## src/rtl/im_fetch_if.sv

```systemverilog
// Fetch-unit bus bundle: instruction memory read port, redirect input,
// decode-side valid/ready handshake and performance counter outputs.
interface im_fetch_if;
    logic [31:0] im_addr_o;
    logic [31:0] im_rd_i;
    logic        redirect_i;
    logic [31:0] redirect_pc_i;
    logic        instr_valid_o;
    logic        instr_ready_i;
    logic [31:0] instr_o;
    logic [31:0] pc_o;
    logic        fault_o;
    logic [31:0] perf_fetch_o;
    logic [31:0] perf_stall_o;

    modport master (
        output im_addr_o,
        input  im_rd_i,
        input  redirect_i,
        input  redirect_pc_i,
        output instr_valid_o,
        input  instr_ready_i,
        output instr_o,
        output pc_o,
        output fault_o,
        output perf_fetch_o,
        output perf_stall_o
    );

    modport slave (
        input  im_addr_o,
        output im_rd_i,
        output redirect_i,
        output redirect_pc_i,
        input  instr_valid_o,
        output instr_ready_i,
        input  instr_o,
        input  pc_o,
        input  fault_o,
        input  perf_fetch_o,
        input  perf_stall_o
    );
endinterface

```

## src/rtl/im_fetch_unit.sv

```systemverilog
// Instruction fetch initiator with a 2-entry {pc, instr, fault} buffer toward decode.
// Optional FETCH_PERF_EN macro enables the accepted-instruction and stall counters.
module im_fetch_unit #(
    parameter logic [31:0] RESET_PC = 32'h7600_0000,
    parameter logic [23:0] IM_BASE  = 24'h760000
) (
    input logic         clk_i,
    input logic         rst_n_i,
    im_fetch_if.master  bus
);

    typedef enum logic [1:0] {
        EMPTY = 2'd0,
        PART  = 2'd1,
        FULL  = 2'd2
    } fill_e;

    typedef struct packed {
        logic [31:0] pc;
        logic [31:0] instr;
        logic        fault;
    } entry_t;

    fill_e       fill_q, fill_d;
    logic [31:0] fpc_q, fpc_d;
    logic        wr_ptr_q, wr_ptr_d;
    logic        rd_ptr_q, rd_ptr_d;
    logic        halted_q, halted_d;
    entry_t      buf_q [2];
    entry_t      push_entry;
    logic        push;
    logic        pop;
    logic        fetch_fault;
    logic        valid;

    assign valid       = (fill_q != EMPTY);
    assign pop         = valid && bus.instr_ready_i;
    assign fetch_fault = (fpc_q[31:8] != IM_BASE) || (fpc_q[1:0] != 2'b00);

    // State register
    always_ff @(posedge clk_i or negedge rst_n_i) begin
        if (!rst_n_i) begin
            fill_q   <= EMPTY;
            fpc_q    <= RESET_PC;
            wr_ptr_q <= 1'b0;
            rd_ptr_q <= 1'b0;
            halted_q <= 1'b0;
            for (int unsigned i = 0; i < 2; i++) begin
                buf_q[i] <= '0;
            end
        end else begin
            fill_q   <= fill_d;
            fpc_q    <= fpc_d;
            wr_ptr_q <= wr_ptr_d;
            rd_ptr_q <= rd_ptr_d;
            halted_q <= halted_d;
            if (push) begin
                buf_q[wr_ptr_q] <= push_entry;
            end
        end
    end

    // Next-state logic; a redirect overrides any push and discards the buffer
    always_comb begin
        fill_d     = fill_q;
        fpc_d      = fpc_q;
        wr_ptr_d   = wr_ptr_q;
        rd_ptr_d   = rd_ptr_q;
        halted_d   = halted_q;
        push       = 1'b0;
        push_entry = '0;

        if (bus.redirect_i) begin
            fill_d   = EMPTY;
            fpc_d    = bus.redirect_pc_i;
            wr_ptr_d = 1'b0;
            rd_ptr_d = 1'b0;
            halted_d = 1'b0;
        end else begin
            push = !halted_q && ((fill_q != FULL) || pop);
            if (push) begin
                wr_ptr_d = !wr_ptr_q;
                if (fetch_fault) begin
                    push_entry = '{pc: fpc_q, instr: 32'h0, fault: 1'b1};
                    halted_d   = 1'b1;
                end else begin
                    push_entry = '{pc: fpc_q, instr: bus.im_rd_i, fault: 1'b0};
                    fpc_d      = fpc_q + 32'd4;
                end
            end
            if (pop) begin
                rd_ptr_d = !rd_ptr_q;
            end
            unique case ({push, pop})
                2'b10: fill_d = (fill_q == EMPTY) ? PART : FULL;
                2'b01: fill_d = (fill_q == FULL) ? PART : EMPTY;
                default: fill_d = fill_q;
            endcase
        end
    end

    // Output logic
    always_comb begin
        bus.im_addr_o     = fpc_q;
        bus.instr_valid_o = valid;
        bus.instr_o       = '0;
        bus.pc_o          = '0;
        bus.fault_o       = 1'b0;
        if (valid) begin
            bus.instr_o = buf_q[rd_ptr_q].instr;
            bus.pc_o    = buf_q[rd_ptr_q].pc;
            bus.fault_o = buf_q[rd_ptr_q].fault;
        end
    end

`ifdef FETCH_PERF_EN
    logic [31:0] perf_fetch_q;
    logic [31:0] perf_stall_q;

    always_ff @(posedge clk_i or negedge rst_n_i) begin
        if (!rst_n_i) begin
            perf_fetch_q <= '0;
            perf_stall_q <= '0;
        end else begin
            if (pop) begin
                perf_fetch_q <= perf_fetch_q + 32'd1;
            end
            if (valid && !bus.instr_ready_i) begin
                perf_stall_q <= perf_stall_q + 32'd1;
            end
        end
    end

    assign bus.perf_fetch_o = perf_fetch_q;
    assign bus.perf_stall_o = perf_stall_q;
`else
    assign bus.perf_fetch_o = '0;
    assign bus.perf_stall_o = '0;
`endif

endmodule

```

## src/flat_wrapper.sv

```systemverilog
// flat-port wrapper written by rule: the top's interface ports become plain ports
module im_fetch_unit_flat 
#(
    parameter logic [31:0] RESET_PC = 32'h7600_0000,
    parameter logic [23:0] IM_BASE  = 24'h760000
)
  (clk_i, rst_n_i, bus_im_addr_o, bus_im_rd_i, bus_redirect_i, bus_redirect_pc_i, bus_instr_valid_o, bus_instr_ready_i, bus_instr_o, bus_pc_o, bus_fault_o, bus_perf_fetch_o, bus_perf_stall_o);
  im_fetch_if bus_i ();
  input logic clk_i;
  input logic rst_n_i;
  output wire logic [$bits(bus_i.im_addr_o)-1:0] bus_im_addr_o;
  input wire logic [$bits(bus_i.im_rd_i)-1:0] bus_im_rd_i;
  input wire logic [$bits(bus_i.redirect_i)-1:0] bus_redirect_i;
  input wire logic [$bits(bus_i.redirect_pc_i)-1:0] bus_redirect_pc_i;
  output wire logic [$bits(bus_i.instr_valid_o)-1:0] bus_instr_valid_o;
  input wire logic [$bits(bus_i.instr_ready_i)-1:0] bus_instr_ready_i;
  output wire logic [$bits(bus_i.instr_o)-1:0] bus_instr_o;
  output wire logic [$bits(bus_i.pc_o)-1:0] bus_pc_o;
  output wire logic [$bits(bus_i.fault_o)-1:0] bus_fault_o;
  output wire logic [$bits(bus_i.perf_fetch_o)-1:0] bus_perf_fetch_o;
  output wire logic [$bits(bus_i.perf_stall_o)-1:0] bus_perf_stall_o;
  assign bus_im_addr_o = bus_i.im_addr_o;
  assign bus_i.im_rd_i = bus_im_rd_i;
  assign bus_i.redirect_i = bus_redirect_i;
  assign bus_i.redirect_pc_i = bus_redirect_pc_i;
  assign bus_instr_valid_o = bus_i.instr_valid_o;
  assign bus_i.instr_ready_i = bus_instr_ready_i;
  assign bus_instr_o = bus_i.instr_o;
  assign bus_pc_o = bus_i.pc_o;
  assign bus_fault_o = bus_i.fault_o;
  assign bus_perf_fetch_o = bus_i.perf_fetch_o;
  assign bus_perf_stall_o = bus_i.perf_stall_o;
  im_fetch_unit #(.RESET_PC(RESET_PC), .IM_BASE(IM_BASE)) u_core (.clk_i(clk_i), .rst_n_i(rst_n_i), .bus(bus_i));
endmodule
```

## config.mk

```make
export PLATFORM = asap7
export DESIGN_NAME = im_fetch_unit_flat
export DESIGN_NICKNAME = d
export VERILOG_FILES = /design/src/rtl/im_fetch_if.sv /design/src/rtl/im_fetch_unit.sv /design/src/flat_wrapper.sv
export SDC_FILE = /design/constraint.sdc
export NUM_CORES = 1
export LEC_CHECK = 0
export BUFFER_PORTS_ARGS = -buffer_cell BUFx2_ASAP7_75t_R
export CAP_MARGIN = 10
export CORE_MARGIN = 2
export CORE_UTILIZATION = 60
export CORNER = TC
export DETAILED_ROUTE_END_ITERATION = 10
export HOLD_SLACK_MARGIN = 5.0
export PLACE_DENSITY = 0.91
export REMOVE_ABC_BUFFERS = 1
export SYNTH_ARGS = -nofsm -noshare
export SYNTH_HDL_FRONTEND = slang
export SYNTH_SLANG_ARGS = --single-unit
```

## constraint.sdc

```tcl
# times in ps, capacitances in fF
create_clock -name clk_i -period 580 [get_ports clk_i]
set_input_delay 58 -clock clk_i [delete_from_list [all_inputs] [get_ports clk_i]]
set_output_delay 58 -clock clk_i [all_outputs]
set_load 1 [all_outputs]
```

==> results of run 1 <==
## synthesized netlist by cell type (all sizes together) (2+ instances only)
library cell,n
AND2,50
AND3,73
AND4,9
AND5,3
AO21,88
AO31,2
AOI21,34
AOI211,3
BUF,131
DFFASRHQN,167
INV,136
NAND2,107
NAND3,2
NOR2,16
OA21,43
OA211,65
OR2,2
OR3,3
## worst max-delay path, stage by stage (launching register included)
cell and delay (ps):
DFFASRHQNx1 80, NAND2x1 110, BUFx6f 56, OA211x2 36, BUFx2 21
## registers in the layout (all words and copies together) (netlist names)
register / cells
u_core.bus.im_addr_o: 32
u_core.fill_q: 2
u_core.wr_ptr_q: 1
u_core.halted_q: 1
u_core.rd_ptr_q: 1
u_core.buf_q: 130
## worst max-delay path by stage
stage / startpoint / slack, ps / to / depth (start not counted)
after global routing: u_core.fill_q[1] / 111 / bus_instr_o[22] / 4
after floorplan: u_core.rd_ptr_q / -35 / bus_fault_o / 1
final: u_core.fill_q[1] / 123 / bus_pc_o[22] / 4
after detailed placement: u_core.bus.im_addr_o[31] / 203 / u_core.buf_q[30] / 6
after global placement: u_core.bus.im_addr_o[31] / 210 / u_core.buf_q[6] / 6
after CTS: u_core.fill_q[1] / 131 / bus_pc_o[29] / 4
## where the power goes
part           total, mW  internal [mW]  switching [mW]
Combinational      0.189         0.0901          0.0986
Sequential         0.346          0.315          0.0318
Clock              0.289          0.158           0.130
Total              0.824          0.563           0.261
## final cells by class
| type | instances | share of cell area (%) |
|---|---|---|
| tap | 106 | 1.99 |
| clock inverter | 8 | 0.611 |
| clock buffer | 24 | 2.80 |
| timing repair buffer | 240 | 11.6 |
| inverter | 136 | 3.85 |
| tie | 231 | 6.52 |
| sequential | 167 | 40.8 |
| multi-input combinational | 507 | 31.8 |
## cells by family (layout without fill, tap and decap cells)
logic type / count (synthesis) / count (layout)
xor gates and xnor gates: 2 / 2
other: 2 / 231
buffers and inverters: 267 / 408
DFF: 167 / 167
and+or+nand+nor: 266 / 266
AOI/OAI and AO/OA: 239 / 239
## layer usage
metal,global-route usage (%),wire [um],vias to the layer above
M1,-,-,3474
M2,21.6,925,4999
M3,19.8,1420,780
M4,4.30,439,131
M5,2.48,107,0
M6,0,0,0
M7,0,0,-
==> results.py, run 1 <==
metrics = {
    "worst_hold_path": {
        "min_to": "u_core.bus.im_addr_o[27]",
        "hp-class": "input pin to flop",
        "hold_path_depth": 3,
        "holdCritStartpoint": "bus_redirect_pc_i[27]",
    },
    "global_routing": {
        "grt_pass1_wl_um": 4450,
        "grt_max_degree": 81,
        "grt_use_total_pct": 9.83,
        "grt_pass1_vias": 8587,
        "grt-ovfl-total": 0,
    },
    "route": {
        "drtAntennaViolNets": 0,
        "via_count": 9384,
        "wl_um": 2900,
        "vias_per_cell": 6.61,
        "drt_iter0_drc": 297,
        "wl_per_cell_um": 2.04,
        "first_pass_iters": 4,
        "drc": 0,
    },
    "critical_path": {
        "required_ps": 522,
        "rr_worst_depth": 6,
        "cp_data_arrival_time_ps": 399,
        "r2r-start": "u_core.bus.im_addr_o[31]",
        "start_kind": "flop",
        "setup.worst_path.class": "flop to output port",
        "cp-end-kind": "output port",
        "cp_max_fo": 40,
        "rrSetupSlack_ps": 187,
        "rr_endpoint": "u_core.buf_q[74]",
    },
    "synthesis": {
        "synth-simple-area-share_pct": 18.5,
        "synthCells": 943,
        "syn_area_um2": 129,
        "synth_comb_area_leader": "compound AO/OA/AOI/OAI gates",
        "synth_flop_cell": "DFFASRHQNx1",
        "synth_compound_area_share_pct": 19.6,
        "synth_seq_cells": 167,
        "synth_top_area_share_pct": 49.2,
        "avgSynthCellArea_um2": 0.136,
        "synth_xor_area_share_pct": 0.249,
        "synthArstFlopShare_pct": 100,
        "synth_cell_types": 33,
        "synth_area_leader_cell": "DFFASRHQNx1",
        "synthAdderAreaFrac_pct": 0,
        "yosysSeqAreaShare_pct": 49.2,
        "synth_area_leaders": "DFFASRHQNx1 (49%), NAND2x1 (7.3%), BUFx2 (6.9%)",
        "ys.warnings.count": 1,
    },
    "clocking": {
        "cts_max_level": 4,
        "clkTransAtPathRegs_ps": 18,
        "postCtsResizedCells": 0,
        "clkSinkCount": 167,
        "clockBufferDepth": 2,
        "cts-buffers-inserted": 17,
        "insertion_delay_ps": 85,
        "cts_hold_repair.buffers": 41,
        "cts_setup_buffers": 0,
        "cts-root-buf": "BUFx4",
        "cts_tree": "done",
    },
    "layout": {
        "register_area_um2": 63.3,
        "layout_common_cells": "BUFx2 (229), DFFASRHQNx1 (167), TIEHIx1 (167)",
        "area_delta_synth_final_pct": 20.5,
        "fin_area_um2": 155,
        "antenna_cells": 0,
        "layout.cells.non_filler": 1419,
        "final_common_cell": "BUFx2",
        "multiInputGateArea_um2": 49.3,
        "fillers": 1004,
        "finalNetCount": 1368,
        "fin_util_pct": 74.3,
        "drive_above_1_share_pct": 33.4,
    },
    "sta": {
        "clock.fmax_mhz": 2190,
        "hold_viol_final": 0,
        "fin_skew_ps": 7.07,
        "period_minus_slack_ps": 457,
        "drv_slew": 0,
        "finalSetupTns_ps": 0,
        "fin_crit_sh_pct": 78.8,
        "slew_headroom_pct": 21.4,
        "holdWs_ps": 8.82,
        "rsz0062_at_grt": "no",
        "worst_slack_ps": 123,
        "finalSetupViolCount": 0,
        "tightest_slew_ps": 252,
    },
    "power": {
        "leakage_nw": 111,
        "p_per_area_nw_per_um2": 5310,
        "irDropWorstVdd_mv": 2.24,
        "finalPower_mw": 0.824,
    },
    "placement": {
        "gp_congestion": 0.545,
        "placed_cell_area_um2": 145,
        "dp_cells": 1325,
        "dp_hpwl_um": 2030,
        "port_buffers": 165,
        "place_worst_setup_slack_ps": 203,
    },
    "status": {
        "status": "finished, final reports clean",
    },
    "flow_run": {
        "drv_cap": 0,
    },
    "floorplanning": {
        "die_h_um": 18.6,
        "core_um2": 209,
        "die_x_um": 18.6,
        "std_cell_rows": 53,
        "start_util_pct": 61.7,
        "dieArea_um2": 348,
        "io_pins": 230,
    },
}
Power figures use the tool's default switching activity.
==> run 2: changes to the inputs <==
--- a/config.mk
+++ b/config.mk
@@ -8,11 +8,11 @@
 export BUFFER_PORTS_ARGS = -buffer_cell BUFx2_ASAP7_75t_R
 export CAP_MARGIN = 10
 export CORE_MARGIN = 2
-export CORE_UTILIZATION = 60
+export CORE_UTILIZATION = 55
 export CORNER = TC
 export DETAILED_ROUTE_END_ITERATION = 10
 export HOLD_SLACK_MARGIN = 5.0
-export PLACE_DENSITY = 0.91
+export PLACE_DENSITY = 0.85
 export REMOVE_ABC_BUFFERS = 1
 export SYNTH_ARGS = -nofsm -noshare
 export SYNTH_HDL_FRONTEND = slang
==> constraint.sdc (replaced) <==
# times in ps, capacitances in fF
create_clock -name clk_i -period 440 [get_ports clk_i]
set_input_delay 44 -clock clk_i [delete_from_list [all_inputs] [get_ports clk_i]]
set_output_delay 44 -clock clk_i [all_outputs]
set_load 1 [all_outputs]
==> results.py, run 2 (same netlist as run 1, synthesis figures left out) <==
metrics = {
    "sta": {
        "hold_viol_final": 0,
        "fin_crit_sh_pct": 85.3,
        "worst_slack_ps": 64.6,
        "finalSetupViolCount": 0,
        "clock.fmax_mhz": 2660,
        "tightest_slew_ps": 278,
        "rsz0062_at_grt": "no",
        "period_minus_slack_ps": 375,
        "slew_headroom_pct": 13.0,
        "drv_slew": 0,
        "finalSetupTns_ps": 0,
        "holdWs_ps": 9.18,
        "fin_skew_ps": 7.01,
    },
    "power": {
        "p_per_area_nw_per_um2": 6930,
        "leakage_nw": 116,
        "finalPower_mw": 1.10,
        "irDropWorstVdd_mv": 2.74,
    },
    "floorplanning": {
        "std_cell_rows": 56,
        "start_util_pct": 55.9,
        "io_pins": 230,
        "core_um2": 230,
        "die_x_um": 19.3,
        "dieArea_um2": 372,
        "die_h_um": 19.3,
    },
    "critical_path": {
        "required_ps": 396,
        "rrSetupSlack_ps": 85,
        "rr_worst_depth": 6,
        "cp-end-kind": "output port",
        "rr_endpoint": "u_core.buf_q[16]",
        "setup.worst_path.class": "flop to output port",
        "cp_data_arrival_time_ps": 331,
        "start_kind": "flop",
        "r2r-start": "u_core.bus.im_addr_o[11]",
        "cp_max_fo": 56,
    },
    "clocking": {
        "insertion_delay_ps": 86,
        "clkSinkCount": 167,
        "cts_tree": "done",
        "clockBufferDepth": 2,
        "clkTransAtPathRegs_ps": 17,
        "cts_setup_buffers": 0,
        "cts-buffers-inserted": 17,
        "cts_max_level": 4,
        "cts-root-buf": "BUFx4",
    },
    "layout": {
        "finalNetCount": 1415,
        "drive_above_1_share_pct": 35.7,
        "antenna_cells": 0,
        "area_delta_synth_final_pct": 23.5,
        "final_common_cell": "BUFx2",
        "fillers": 1147,
        "multiInputGateArea_um2": 49.3,
        "largest_reg_flops": 130,
        "register_area_um2": 63.3,
        "layout_common_cells": "BUFx2 (263), DFFASRHQNx1 (167), TIEHIx1 (167)",
        "fin_util_pct": 69.0,
        "top_register": "u_core.buf_q",
    },
    "worst_hold_path": {
        "hp-class": "input pin to flop",
        "holdCritStartpoint": "bus_im_rd_i[12]",
        "min_to": "u_core.buf_q[13]",
        "hold_path_depth": 4,
    },
    "global_routing": {
        "grt_pass1_wl_um": 4640,
        "grt_max_degree": 90,
        "grt_pass1_vias": 9136,
        "grt-ovfl-total": 0,
        "grt_use_total_pct": 9.59,
    },
    "route": {
        "drc": 0,
        "drt_iter0_drc": 240,
        "via_count": 9656,
        "vias_per_cell": 6.56,
        "drtAntennaViolNets": 0,
        "first_pass_iters": 4,
        "wl_um": 2990,
        "wl_per_cell_um": 2.03,
    },
    "placement": {
        "gp_congestion": 0.540,
        "place_worst_setup_slack_ps": 93.7,
        "dp_hpwl_um": 2010,
        "port_buffers": 165,
    },
    "status": {
        "status": "finished, final reports clean",
    },
    "flow_run": {
        "drv_cap": 0,
    },
}
[run 2: cell count changes in the layout (fill, tap and decap cells not counted)]
cell,before,now
BUFx3,8,18
INVx5,3,2
BUFx10,18,19
BUFx2,229,263
BUFx8,2,1
INVx6,0,4
INVx3,2,1
[run 2: cell type report]
cell class                      count  share of cell area (%)
Clock buffer                       21                    2.61
Clock inverter                     10                   0.780
Inverter                          136                    3.75
Multi-Input combinational cell    507                    31.0
Sequential cell                   167                    39.8
Tap cell                          112                    2.06
Tie cell                          231                    6.36
Timing Repair Buffer              287                    13.6
[run 2: where the power goes]
| part | switching (mW) | internal, mW | total (mW) | leakage (nW) |
|---|---|---|---|---|
| registers | 0.0408 | 0.415 | 0.456 | 27.7 |
| clock network | 0.182 | 0.209 | 0.391 | 7.48 |
| logic | 0.132 | 0.123 | 0.256 | 80.3 |
| total | 0.355 | 0.746 | 1.10 | 116 |
[run 2: worst max-delay path: stages, from the launching register on]
cell and delay [ps]:
DFFASRHQNx1 64, BUFx3 77, NAND2x1 17, OA211x2 42, BUFx2 22
[run 2: how the worst max path moves through the flow]
stage | from | to | slack, ps | cells after the start
2_1_floorplan | u_core.rd_ptr_q | bus_fault_o | -161 | 1
3_3_place_gp | u_core.bus.im_addr_o[10] | u_core.buf_q[81] | 100 | 6
3_5_place_dp | u_core.bus.im_addr_o[31] | u_core.buf_q[69] | 94 | 6
4_1_cts | u_core.rd_ptr_q | bus_pc_o[9] | 69 | 4
5_1_grt | u_core.rd_ptr_q | bus_pc_o[22] | 49 | 4
6_report | u_core.rd_ptr_q | bus_pc_o[28] | 65 | 4
[run 2: what timing repair did]
item / 4_1_cts / 5_1_grt
endpoints found under the setup margin: 0 / 0
hold endpoints to repair: 125 / 29
hold buffers: 83 / 16
gates resized for setup: 0 / 0
[run 2: per-stage QoR]
stage          instance area, um2  cells
2_1_floorplan                 129   1041
3_3_place_gp                  146   1341
3_5_place_dp                  146   1341
4_1_cts                       158   1455
5_1_grt                       159   1471
6_report                      159   1471
[run 2: routing by layer]
| metal | vias up | GRT usage [%] | wire, um |
|---|---|---|---|
| M7 | - | 0 | 0 |
| M6 | 0 | 0 | 3 |
| M5 | 2 | 2.64 | 137 |
| M4 | 141 | 3.84 | 418 |
| M3 | 771 | 20.3 | 1490 |
| M2 | 5175 | 20.1 | 943 |
| M1 | 3567 | - | - |
